--- config.mk ---
export PLATFORM = asap7
export DESIGN_NAME = cmp_arbiter
export DESIGN_NICKNAME = d
export VERILOG_FILES = /design/src/rtl/cmp_arb_pkg.sv /design/src/rtl/cmp_arbiter_cmp.sv /design/src/rtl/cmp_arbiter_rr_pick.sv /design/src/rtl/cmp_arbiter.sv
export SDC_FILE = /design/constraint.sdc
export NUM_CORES = 1
export LEC_CHECK = 0
export ABC_AREA = 1
export BUFFER_PORTS_ARGS = -buffer_cell BUFx2_ASAP7_75t_R
export CAP_MARGIN = 20
export CORE_MARGIN = 0.75
export CORE_UTILIZATION = 56
export CORNER = WC
export CTS_CLUSTER_DIAMETER = 5
export DETAILED_ROUTE_END_ITERATION = 10
export MAX_ROUTING_LAYER = M5
export PLACE_DENSITY = 0.89
export SYNTH_ARGS = -nofsm -noshare
export SYNTH_HDL_FRONTEND = slang
export SYNTH_SLANG_ARGS = --single-unit
--- constraint.sdc ---
# times in ps, capacitances in fF
create_clock -name clk -period 990 [get_ports clk]
set_input_delay 49.5 -clock clk [delete_from_list [all_inputs] [get_ports clk]]
set_output_delay 49.5 -clock clk [all_outputs]
set_load 3 [all_outputs]
--- src/rtl/cmp_arb_pkg.sv ---
// Shared types for the EX comparator arbiter: branch funct3 encodings,
// arbiter FSM states and the invalid-op detector.
package cmp_arb_pkg;

    typedef enum logic [2:0] {
        BEQ  = 3'b000,
        BNE  = 3'b001,
        BLT  = 3'b100,
        BGE  = 3'b101,
        BLTU = 3'b110,
        BGEU = 3'b111
    } branch_funct3_t;

    typedef enum logic {
        IDLE = 1'b0,
        RESP = 1'b1
    } arb_state_t;

    // cmpop[2:1] == 2'b01 is not a branch encoding.
    localparam logic [1:0] CMP_INVALID_MASK = 2'b01;

    function automatic logic cmp_op_invalid(input logic [2:0] op);
        return (op[2:1] == CMP_INVALID_MASK);
    endfunction

endpackage

--- src/rtl/cmp_arbiter_cmp.sv ---
// Branch / set-less-than comparator. Combinational; the arbiter registers
// its outputs.
module cmp
    import cmp_arb_pkg::*;
(
    input  logic [2:0]  i_cmpop,
    input  logic [31:0] i_a,
    input  logic [31:0] i_b,
    output logic        o_result,
    output logic        o_err
);

    logic w_base;

    always_comb begin
        w_base   = 1'b0;
        o_err    = cmp_op_invalid(i_cmpop);
        case (i_cmpop)
            BEQ, BNE:   w_base = (i_a == i_b);
            BLT, BGE:   w_base = ($signed(i_a) < $signed(i_b));
            BLTU, BGEU: w_base = (i_a < i_b);
            default:    w_base = 1'b0;
        endcase
        // ne/ge/geu are the inverted forms of eq/lt/ltu.
        o_result = o_err ? 1'b0 : (w_base ^ i_cmpop[0]);
    end

endmodule

--- src/rtl/cmp_arbiter_rr_pick.sv ---
// One-hot request picker: round-robin starting at i_ptr, or fixed priority
// (lowest index wins) when i_fixed is set.
module rr_pick #(
    parameter int NUM_REQ = 2,
    parameter int PW      = 1
) (
    input  logic [NUM_REQ-1:0] i_req,
    input  logic [PW-1:0]      i_ptr,
    input  logic               i_fixed,
    output logic [NUM_REQ-1:0] o_grant
);

    logic [PW:0]   w_sum;
    logic [PW-1:0] w_idx;
    logic          w_found;

    always_comb begin
        o_grant = '0;
        w_sum   = '0;
        w_idx   = '0;
        w_found = 1'b0;
        for (int k = 0; k < NUM_REQ; k++) begin
            // Candidate k positions after the pointer, wrapping at NUM_REQ.
            w_sum = {1'b0, i_ptr} + (PW+1)'(k);
            if (w_sum >= (PW+1)'(NUM_REQ)) begin
                w_sum = w_sum - (PW+1)'(NUM_REQ);
            end
            w_idx = i_fixed ? PW'(k) : w_sum[PW-1:0];
            if (!w_found && i_req[w_idx]) begin
                o_grant[w_idx] = 1'b1;
                w_found        = 1'b1;
            end
        end
    end

endmodule

--- src/rtl/cmp_arbiter.sv ---
// Shares the single branch/slt comparator between NUM_REQ requesters and
// holds one registered result per cycle with per-requester backpressure.
module cmp_arbiter
    import cmp_arb_pkg::*;
#(
    parameter int NUM_REQ   = 2,
    parameter int PRIO_MODE = 0
) (
    input  logic                  clk,
    input  logic                  rst_n,
    input  logic [NUM_REQ-1:0]    req_valid,
    output logic [NUM_REQ-1:0]    req_ready,
    input  logic [3*NUM_REQ-1:0]  req_cmpop,
    input  logic [32*NUM_REQ-1:0] req_a,
    input  logic [32*NUM_REQ-1:0] req_b,
    output logic [NUM_REQ-1:0]    resp_valid,
    input  logic [NUM_REQ-1:0]    resp_ready,
    output logic                  resp_cmp,
    output logic                  resp_err,
    output arb_state_t            o_dbg_state
);

    // Handshake: a request transfers on a cycle where req_valid[i] and
    // req_ready[i] are both high; a result transfers when resp_valid[o] and
    // resp_ready[o] are both high. Requesters must not derive req_valid from
    // req_ready; resp_valid/resp_cmp/resp_err hold steady until transfer.

    localparam int PW = (NUM_REQ > 1) ? $clog2(NUM_REQ) : 1;

    arb_state_t         r_state;
    logic [PW-1:0]      r_owner;
    logic [PW-1:0]      r_ptr;
    logic [NUM_REQ-1:0] r_resp_valid;
    logic               r_resp_cmp;
    logic               r_resp_err;

    logic               w_slot_free;
    logic [NUM_REQ-1:0] w_req_masked;
    logic [NUM_REQ-1:0] w_grant;
    logic               w_any;
    logic [PW-1:0]      w_gidx;
    logic [PW-1:0]      w_ptr_nxt;
    logic [2:0]         w_sel_op;
    logic [31:0]        w_sel_a;
    logic [31:0]        w_sel_b;
    logic               w_cmp;
    logic               w_err;

    // The slot frees up in the same cycle the owner consumes its result.
    assign w_slot_free  = (r_state == IDLE) || resp_ready[r_owner];
    assign w_req_masked = req_valid & {NUM_REQ{w_slot_free & rst_n}};

    rr_pick #(
        .NUM_REQ (NUM_REQ),
        .PW      (PW)
    ) u_pick (
        .i_req   (w_req_masked),
        .i_ptr   (r_ptr),
        .i_fixed (PRIO_MODE == 1),
        .o_grant (w_grant)
    );

    assign w_any     = |w_grant;
    assign req_ready = w_grant;

    always_comb begin
        w_gidx   = '0;
        w_sel_op = req_cmpop[2:0];
        w_sel_a  = req_a[31:0];
        w_sel_b  = req_b[31:0];
        for (int i = 0; i < NUM_REQ; i++) begin
            if (w_grant[i]) begin
                w_gidx   = PW'(i);
                w_sel_op = req_cmpop[i*3 +: 3];
                w_sel_a  = req_a[i*32 +: 32];
                w_sel_b  = req_b[i*32 +: 32];
            end
        end
    end

    // Next search starts one past the requester just granted.
    assign w_ptr_nxt = (w_gidx == PW'(NUM_REQ-1)) ? '0 : (w_gidx + PW'(1));

    cmp u_cmp (
        .i_cmpop  (w_sel_op),
        .i_a      (w_sel_a),
        .i_b      (w_sel_b),
        .o_result (w_cmp),
        .o_err    (w_err)
    );

    always_ff @(posedge clk) begin
        if (!rst_n) begin
            r_state      <= IDLE;
            r_owner      <= '0;
            r_ptr        <= '0;
            r_resp_valid <= '0;
            r_resp_cmp   <= 1'b0;
            r_resp_err   <= 1'b0;
        end else begin
            if (w_any) begin
                r_ptr <= w_ptr_nxt;
            end
            case (r_state)
                IDLE: begin
                    if (w_any) begin
                        r_state      <= RESP;
                        r_owner      <= w_gidx;
                        r_resp_valid <= w_grant;
                        r_resp_cmp   <= w_cmp;
                        r_resp_err   <= w_err;
                    end
                end
                RESP: begin
                    if (w_slot_free) begin
                        if (w_any) begin
                            r_owner      <= w_gidx;
                            r_resp_valid <= w_grant;
                            r_resp_cmp   <= w_cmp;
                            r_resp_err   <= w_err;
                        end else begin
                            r_state      <= IDLE;
                            r_resp_valid <= '0;
                        end
                    end
                end
                default: begin
                    r_state      <= IDLE;
                    r_resp_valid <= '0;
                end
            endcase
        end
    end

    assign resp_valid  = r_resp_valid;
    assign resp_cmp    = r_resp_cmp;
    assign resp_err    = r_resp_err;
    assign o_dbg_state = r_state;

endmodule

==> run metrics, run 1 <==
Post-Layout Inst Area=61.4 µm²; Final Max Tran Viols=0; Die Width=11.0 µm; CTS sink count=7; FMAX=1230 MHz; Final Routed Wirelength=1.15 mm; Port Buffers=146; asr flop ratio synth=0%; Initial Utilization=58.0%; critical path type=flop to flop; pwr/cell area=1150 nW/µm²; Clock Latency Late Sink=56 ps; Ys Warns=1; Slew HR=14.5%; r2r setup slk=180 ps; setup bufs post-CTS=0; final hold violations=0; n_diodes=0; status=complete, no violations; final setup skew=2.95 ps; DP HPWL=995 µm; vias per cell=6.19; R2R cell count=21; ANT nets after route=0; nets=822; WL/cell=1.54 µm; Worst setup EP type=flop; Gate Count Post-Synth=550; initial DRC count=85; synthesis-stage register bit count=7; H-tree levels=1; Mapped Area=50.1 µm²; DRC viols=0; post-synthesis sequential area ratio=4.08%; P_leak=578 nW; worst path required time=1025 ps; clock root buffer=BUFx2; Die H=11.0 µm; vias in the first global route=4,877; hold buffers post-CTS=0; Tmin final=810 ps; Max clock buf depth=2; maximum fanout along the worst path=19; post-place instance area=61.1 µm²; Pre-Repair DR Iteration Count=3; remaining global-route overflow=0; RSZ-0062 raised after global routing=false; Max VDD drop=0.000514 V; post-CTS sizing=0; Total GRT Usage=15.6%; Avg Cell Area, Syn=0.0910 µm²; Worst-Margin Slew=274 ps; Core Area=86.3 µm²; GP Congestion=0.598; ratio of cells with drive above 1 in the final layout=28.3%; largest net degree at the start of global routing=35; CP startpoint=r_ptr$_SDFFE_PN0P_; Fin Setup TNS=0 ps; Reg clk slew, reported paths=26 ps; Core Util, Final=71.2%; Critical Path End=resp_cmp$_SDFFE_PN0P_; first-pass GRT wire length=1.99 mm; row count=34; I/O Pins=147; total power=0.0704 mW; RR Startpoint=r_ptr$_SDFFE_PN0P_; # setup viols final=0; final period utilization=81.8%; reg2reg end=resp_cmp$_SDFFE_PN0P_; P&R area growth vs syn=22.7%; CTS buffer count=3; via count=4,633; Syn Nets=690; die area=120 µm²; WP data arrival=846 ps; Synth cell types=20; nature of the critical path startpoint=flop; Hold WC Path Type=primary input to flop; ys flop type=DFFHQNx1; CTS tree=built; max-cap violations=0
## per-layer routing
layer / global-route usage, % / wire length (µm)
M7: - / 0
M5: 3.22 / 61
M6: - / 0
M4: 2.43 / 117
M3: 26.2 / 580
M2: 25.8 / 392
## through the flow
step,std cells,setup WS (ps),hold slack (ps)
after floorplan,550,301,60.4
after global placement,745,201,99.8
after detailed placement,745,172,101
after CTS,749,179,39.9
after global routing,749,145,41.2
final,749,180,40.1
## logic make-up (layout without fill, tap and decap cells)
logic type      Yosys count  in the layout  synth area share [%]
buf+inv                 133            264                  13.9
flops                     7              7                  4.08
simple gates            250            250                  44.6
compound gates          140            140                  31.1
xor+xnor                 20             20                  6.41
## registers in the layout, indices dropped and copies added (netlist names)
name and flops:
r_ptr 1, resp_valid 2, resp_cmp 1, resp_err 1, o_dbg_state 1, r_owner 1
## worst max-delay path: stages, from the launching register on
cell and delay (ps):
DFFHQNx1 75, INVx1 20, OAI21x1 35, BUFx2 85
INVx2 28, NAND2x1 72, BUFx5 88, NAND2x1 24
NAND2x1 33, NAND2x1 28, NAND2x1 26, NOR2x1 22
NAND2x1 27, NOR2x1 32, NAND2x1 32, OAI21x1 22
AND2x2 34, OAI21x1 24, INVx1 20, NAND2x1 21
NAND2x1 18, AOI21x1 18
## worst min path at each step
stage	to	slack (ps)	depth (start not counted)	from
after floorplan	resp_valid[0]$_SDFFE_PN0P_	60	1	rst_n
after global placement	resp_valid[1]$_SDFFE_PN0P_	100	2	resp_valid[1]$_SDFFE_PN0P_
after detailed placement	resp_valid[1]$_SDFFE_PN0P_	101	2	resp_valid[1]$_SDFFE_PN0P_
after CTS	resp_valid[0]$_SDFFE_PN0P_	40	2	rst_n
after global routing	resp_valid[0]$_SDFFE_PN0P_	41	2	rst_n
final	resp_valid[0]$_SDFFE_PN0P_	40	2	rst_n
## final cells by class
cell class | instances | area [µm²]
flip-flops and latches | 7 | 2.04
multi-input cells | 410 | 41.1
repair buffers | 157 | 11.5
inverters | 103 | 4.52
clock buffers | 4 | 0.292
fillers | 518 | 24.8
well taps | 68 | 1.98
## synthesized netlist by cell type, types with 4 or more instances
master    number  area [µm²]
AO21x1        25        2.19
OAI21x1       84        9.80
NAND2x1      189        16.5
AOI21x1       23        2.68
BUFx3          7       0.612
NAND3x1        5       0.802
NOR2x1        42        3.67
AND3x1         7       0.612
DFFHQNx1       7        2.04
BUFx2         21        1.53
AND2x2         4       0.350
INVx1        103        4.51
XOR2x2        18        2.89
OA21x2         4       0.408
## placed cells by master (no fill, tap or decap), types with 4 or more instances in the layout
master    instances
NAND2x1         189
BUFx2           158
INVx1           102
OAI21x1          84
NOR2x1           42
AO21x1           25
AOI21x1          23
XOR2x2           18
AND3x1            7
DFFHQNx1          7
NAND3x1           5
OA21x2            4
AND2x2            4
## power breakdown
group | internal (mW) | switching, mW
sequential | 0.00733 | 0.000286
combinational | 0.0242 | 0.0321
clock | 0.00317 | 0.00270
Power figures use the tool's default switching activity.
==> run 2: changes to the inputs <==
--- a/config.mk
+++ b/config.mk
@@ -9,12 +9,12 @@
 export BUFFER_PORTS_ARGS = -buffer_cell BUFx2_ASAP7_75t_R
 export CAP_MARGIN = 20
 export CORE_MARGIN = 0.75
-export CORE_UTILIZATION = 56
+export CORE_UTILIZATION = 52
 export CORNER = WC
 export CTS_CLUSTER_DIAMETER = 5
 export DETAILED_ROUTE_END_ITERATION = 10
 export MAX_ROUTING_LAYER = M5
-export PLACE_DENSITY = 0.89
+export PLACE_DENSITY = 0.84
 export SYNTH_ARGS = -nofsm -noshare
 export SYNTH_HDL_FRONTEND = slang
 export SYNTH_SLANG_ARGS = --single-unit
==> constraint.sdc (replaced) <==
# times in ps, capacitances in fF
create_clock -name clk -period 800 [get_ports clk]
set_input_delay 40 -clock clk [delete_from_list [all_inputs] [get_ports clk]]
set_output_delay 40 -clock clk [all_outputs]
set_load 3 [all_outputs]
==> run 2 against run 1 <==
Cell area grew 0.40%. Sequential power grew 24%. Register-to-register slack lost 130 ps. Worst setup slack lost 130 ps. Hold slack lost 6.5 ps. First-iteration DRC count shrank 33%. Clock power grew 81%. Largest cell class unchanged.
==> run metrics, run 2 (synthesis results as in run 1) <==
P_leak=585 nW (+1.3%); DP HPWL=955 µm (-4.0%); Slowest-stage cell, CP=DFFHQNx1; Core Area=95.0 µm² (+10%); Port Buffers=146 (unchanged); max-cap violations=0 (unchanged); Die H=11.3 µm (+3.3%); Tmin final=747 ps (-63.7 ps); vias per cell=6.14 (-0.68%); Max VDD drop=0.000576 V (+12%); I/O Pins=147 (unchanged); CTS tree=built; DRC viols=0 (unchanged); WP buf/inv=3 (-2); fillcell total=534 (+3.1%); remaining global-route overflow=0 (unchanged); status=complete, no violations; critical path type=flop to flop; Hold WC Path Type=primary input to flop; ratio of cells with drive above 1 in the final layout=28.1% (-0.21 points); Initial Utilization=52.7% (-5.3 points); CP most frequent cell=NAND2x1; max reg flops=2 (unchanged); Slew HR=39.8% (+25 points); Final WS setup=53.4 ps (-126 ps); Final Routed Wirelength=1.12 mm (-2.7%); n_diodes=0 (unchanged); commonest non-fill, non-tap cell in the layout=NAND2x1; WP data arrival=785 ps (-61 ps); # setup viols final=0 (unchanged); RSZ-0062 raised after global routing=false; WL/cell=1.49 µm (-3.0%); HP Start=rst_n; H-tree levels=1 (unchanged); final hold violations=0 (unchanged); die area=128 µm² (+6.6%); via count=4,614 (-0.41%); worst path required time=838 ps (-187 ps); area of the multi-input gates=41.1 µm² (unchanged); initial DRC count=57 (-33%); P&R area growth vs syn=23.2%; Int Pwr=0.0461 mW (+33%); post-CTS sizing=0 (unchanged); critical path, cell by cell=INVx1, NAND2x1, NAND2x1, AOI21x1, NAND2x1, BUFx3, NAND2x1, NAND2x1, NAND2x1, NAND2x1, NOR2x1, NAND2x1, NOR2x1, NAND2x1, OAI21x1, AND2x2, OAI21x1, INVx1, NAND2x1, NAND2x1, AOI21x1; maximum fanout along the worst path=32 (+13); Register Area=2.04 µm² (unchanged); Die Width=11.3 µm (+3.3%); Pre-Repair DR Iteration Count=2 (-1); first-pass GRT wire length=1.90 mm (-4.2%); FMAX=1340 MHz (+8.5%); final period utilization=93.3% (+11 points); CP startpoint=r_owner$_SDFFE_PN0P_; row count=36 (+5.9%); Final Max Tran Viols=0 (unchanged); DP Worst Slack=53.3 ps (-118 ps); Critical Path Max Stage Delay=103 ps (+15 ps); Worst setup EP type=flop; sequential share of power=10.5% (-0.3 points); clock power share=11.8% (+3.5 points); final setup skew=6.10 ps (+3.15 ps); pwr/cell area=1460 nW/µm² (+28%); Total GRT Usage=14.4% (-1.2 points); nature of the critical path startpoint=flop; Reg clk slew, reported paths=26 ps (about the same); nets=820 (-0.24%); clock root buffer=BUFx2; ANT nets after route=0 (unchanged); Sw Share=48.3% (-1.6 points); most frequent cells in the layout=NAND2x1 (189), BUFx2 (153), INVx1 (102); Sw Pwr=0.0435 mW (+24%); vias in the first global route=4,707 (-3.5%); combinational share of power=77.7% (-3.1 points); Clock Latency Late Sink=59 ps (+3 ps); Worst-Margin Slew=193 ps (-81.2 ps); Max clock buf depth=2 (unchanged); setup bufs post-CTS=0 (unchanged); CTS sink count=7 (unchanged); largest net degree at the start of global routing=35 (unchanged); Core Util, Final=64.9% (-6.3 points); post-place instance area=61.3 µm² (+0.19%); Post-Layout Inst Area=61.7 µm² (+0.40%); Fin Setup TNS=0 ps (unchanged); hold buffers post-CTS=0 (unchanged); GP Congestion=0.614 (+2.6%); CTS buffer count=3 (unchanged); CP delay by family, top=simple AND/OR/NAND/NOR gates; RR Startpoint=r_owner$_SDFFE_PN0P_
[run 2: cell types whose count changed in the layout (fill, tap and decap cells not counted)]
cell / previous run / this run
BUFx10: 0 / 1
BUFx2: 158 / 153
BUFx6f: 0 / 2
[run 2: final cells by class]
| type | instances | share of cell area, % |
|---|---|---|
| clock buffers | 4 | 0.686 |
| inverters | 103 | 7.33 |
| multi-input cells | 410 | 66.6 |
| flip-flops and latches | 7 | 3.31 |
| well taps | 72 | 3.40 |
| repair buffers | 155 | 18.7 |
[run 2: metrics by stage]
| step | hold WS [ps] | instances | power, mW |
|---|---|---|---|
| after floorplan | 50.9 | 550 | 0.0650 |
| after global placement | 93.6 | 747 | 0.0786 |
| after detailed placement | 94.5 | 747 | 0.0798 |
| after CTS | 33.3 | 751 | 0.0902 |
| after global routing | 30.7 | 751 | 0.0944 |
| final | 33.6 | 751 | 0.0902 |
[run 2: power groups by stage]
stage	Sequential, mW	Clock [mW]	Combinational [mW]
floorplan	0.00967	0	0.0553
global placement	0.00970	0	0.0689
detailed placement	0.00972	0	0.0701
CTS	0.00945	0.0104	0.0704
global route	0.00947	0.0110	0.0740
finish	0.00944	0.0106	0.0701
[run 2: worst paths after layout]
kind,to,slack [ps],depth (start not counted)
max,resp_cmp$_SDFFE_PN0P_,53,21
min,resp_valid[0]$_SDFFE_PN0P_,34,2
max reg2reg,resp_cmp$_SDFFE_PN0P_,53,21
min reg2reg,resp_valid[1]$_SDFFE_PN0P_,105,2
[run 2: layer usage]
metal	track usage, %	wire length, µm	vias to the layer above
M1	-	-	1936
M2	23.9	392	2311
M3	24.0	548	291
M4	3.21	132	76
M5	2.27	46	0
M6	-	0	0
M7	-	0	-
==> run 3: changes to the inputs <==
--- a/config.mk
+++ b/config.mk
@@ -5,11 +5,9 @@
 export SDC_FILE = /design/constraint.sdc
 export NUM_CORES = 1
 export LEC_CHECK = 0
-export ABC_AREA = 1
 export BUFFER_PORTS_ARGS = -buffer_cell BUFx2_ASAP7_75t_R
 export CAP_MARGIN = 20
-export CORE_MARGIN = 0.75
-export CORE_UTILIZATION = 52
+export CORE_UTILIZATION = 48
 export CORNER = WC
 export CTS_CLUSTER_DIAMETER = 5
 export DETAILED_ROUTE_END_ITERATION = 10
==> run 3 against run 2 <==
Non-clock buffer count is 6 lower. Cell area down 25%. Critical path depth is 10 lower. Synthesized area fell by 31%. Sequential share of layout area up 1.1 points. Critical endpoint unchanged. Largest cell class unchanged.
==> run metrics, run 3 <==
non-filler cells, final=546 (-27%); hold buffers post-CTS=0 (unchanged); Total GRT Usage=13.5% (-0.92 points); DRC viols=0 (unchanged); max reg flops=2 (unchanged); total power=0.0619 mW (-31%); Initial Utilization=49.2% (-3.5 points); DP HPWL=830 µm (-13%); M4 GRT Util=4.45% (+1.2 points); ys flop type=DFFHQNx1; Post-Layout Inst Area=46.4 µm² (-25%); Final Routed Wirelength=944 µm (-16%); WL/cell=1.73 µm (+16%); remaining global-route overflow=0 (unchanged); n_diodes=0 (unchanged); final setup skew=1.33 ps (-4.78 ps); die area=110 µm² (-14%); DP Cell Count=542 (-27%); synthesis-stage register bit count=7 (unchanged); ratio of cells with drive above 1 in the final layout=46.1% (+18 points); Ys Warns=1 (unchanged); Worst-Margin Slew=232 ps (+39.1 ps); CTS tree=built; Post-synth top cells=INVx1 (88), AO21x1 (24), AND3x1 (20), AO22x1 (19), OA21x2 (16); Hold WC Path Type=primary input to flop; Worst setup EP type=flop; status=complete, no violations; area leader, netlist=INVx1; DP Worst Slack=93.9 ps (+40.6 ps); most common cell in the netlist=INVx1; post-synthesis sequential area ratio=5.88% (+1.8 points); xor/xnor share of the synthesized area=5.08% (-1.3 points); WP data arrival=741 ps (-44 ps); first-pass GRT wire length=1.54 mm (-19%); CTS buffer count=3 (unchanged); via count=3,717 (-19%); commonest non-fill, non-tap cell in the layout=BUFx2; asr flop ratio synth=0% (unchanged); Syn Nets=487 (-29%); Adder-Cell Fraction of Synth Area=0.378% (+0.38 points); row count=31 (-14%); Port Buffers=146 (unchanged); vias per cell=6.81 (+11%); Mapped Area=34.7 µm² (-31%); pwr/cell area=1330 nW/µm² (-8.8%); CTS sink count=7 (unchanged); final period utilization=87.8% (-5.5 points); post-CTS sizing=0 (unchanged); # setup viols final=0 (unchanged); nets=625 (-24%); clock root buffer=BUFx2; Die H=10.5 µm (-7.2%); Compound-Gate Fraction of Synth Area=47.3% (+16 points); Clock Latency Late Sink=54 ps (-4 ps); Final Max Tran Viols=0 (unchanged); Max VDD drop=0.000394 V (-32%); nature of the critical path startpoint=flop; Final WS setup=97.8 ps (+44.4 ps); FMAX=1420 MHz (+6.3%); Gate Count Post-Synth=347 (-37%); Synth cell types=41 (+110%); Top Usage Layer GRT=M2; RSZ-0062 raised after global routing=false; GP Congestion=0.640 (+4.3%); Slew HR=27.6% (-12 points); worst path required time=839 ps (about the same); largest net degree at the start of global routing=26 (-26%); P&R area growth vs syn=33.8%; smallest hold slack=38.4 ps (+4.84 ps); ANT nets after route=0 (unchanged); Max clock buf depth=2 (unchanged); most frequent cells in the layout=BUFx2 (151), INVx1 (88), AO21x1 (24); P_leak=478 nW (-18%); max-cap violations=0 (unchanged); Core Area=70.5 µm² (-26%); I/O Pins=147 (unchanged); Pre-Repair DR Iteration Count=4 (+2); initial DRC count=45 (-21%); simple-gate share of the synthesized area=26.2% (-18 points); Avg Cell Area, Syn=0.100 µm² (+9.9%); maximum fanout along the worst path=25 (-22%); largest cells by area after synthesis=INVx1 (11%), AO22x1 (7.2%), AO21x1 (6.1%), DFFHQNx1 (5.9%), AND3x1 (5.0%); largest family of logic cells by synthesized area=compound AO/OA/AOI/OAI gates; Fin Setup TNS=0 ps (unchanged); M3 usage=20.7% (-3.3 points); H-tree levels=1 (unchanged); Reg clk slew, reported paths=21 ps (-4 ps); Tmin final=702 ps (-44.4 ps); final hold violations=0 (unchanged); vias in the first global route=3,750 (-20%); post-place instance area=46.1 µm² (-25%); setup bufs post-CTS=0 (unchanged); M2 global-route usage=21.2% (-2.7 points); Core Util, Final=65.8% (+0.92 points); Synth top area share=11.1% (-22 points); fillcell total=425 (-20%); Die Width=10.5 µm (-7.2%); critical path type=flop to flop
==> run 3: cell types whose count changed in the layout (fill, tap and decap cells not counted), sizes merged, moves of 8 or more <==
cell	delta
INV	-14
NOR2	-37
OA211	+9
AND3	+14
AO22	+19
AND4	+8
AOI21	-15
NAND2	-174
OA21	+12
OR4	+8
OR3	+14
AO221	+9
OAI21	-77
XOR2	-14
==> run 3: kinds of logic (layout without fill, tap and decap cells) <==
group | count (synthesis) | in the layout
buf+inv | 105 | 242
simple gates | 94 | 94
xor+xnor | 11 | 11
flops | 7 | 7
fa+ha+maj | 1 | 1
compound gates | 129 | 129
==> run 3: cell type report <==
type | instances | area [µm²] | area share [%]
multi-input combinational | 235 | 27.4 | 59.0
timing repair buffer | 149 | 10.9 | 23.6
tap | 62 | 1.81 | 3.89
sequential | 7 | 2.04 | 4.40
inverter | 89 | 3.92 | 8.45
clock buffer | 4 | 0.292 | 0.628
==> run 3: report_power, final <==
part | total [mW] | internal [mW] | switching, mW | leakage, nW
combinational | 0.0452 | 0.0244 | 0.0204 | 455
clock | 0.00690 | 0.00391 | 0.00299 | 3.77
sequential | 0.00980 | 0.00929 | 0.000491 | 19.4
total | 0.0619 | 0.0376 | 0.0239 | 478
==> run 3: path summary, 6_finish.rpt <==
check	start	endpoint	slack [ps]	depth (start not counted)
worst max-delay path	r_ptr$_SDFFE_PN0P_	resp_cmp$_SDFFE_PN0P_	98	11
worst min-delay path	rst_n	o_dbg_state$_SDFF_PN0_	38	2
worst max register to register	r_ptr$_SDFFE_PN0P_	resp_cmp$_SDFFE_PN0P_	98	11
worst min register to register	r_ptr$_SDFFE_PN0P_	r_ptr$_SDFFE_PN0P_	100	1
==> run 3: critical path: stages, from the launching register on <==
cell and delay [ps]:
DFFHQNx1 96, NAND2x2 40, AND3x4 78, NAND2x2 58, INVx3 72, OA31x2 61
AND4x1 49, AND5x1 64, AO222x2 44, OA221x2 35, AND5x1 59, OR3x1 25
==> run 3: metal layers <==
layer / routed length [µm] / up-vias
M1: - / 1524
M2: 338 / 1814
M3: 421 / 313
M4: 118 / 66
M5: 65 / 0
M6: 0 / 0
M7: 0 / -
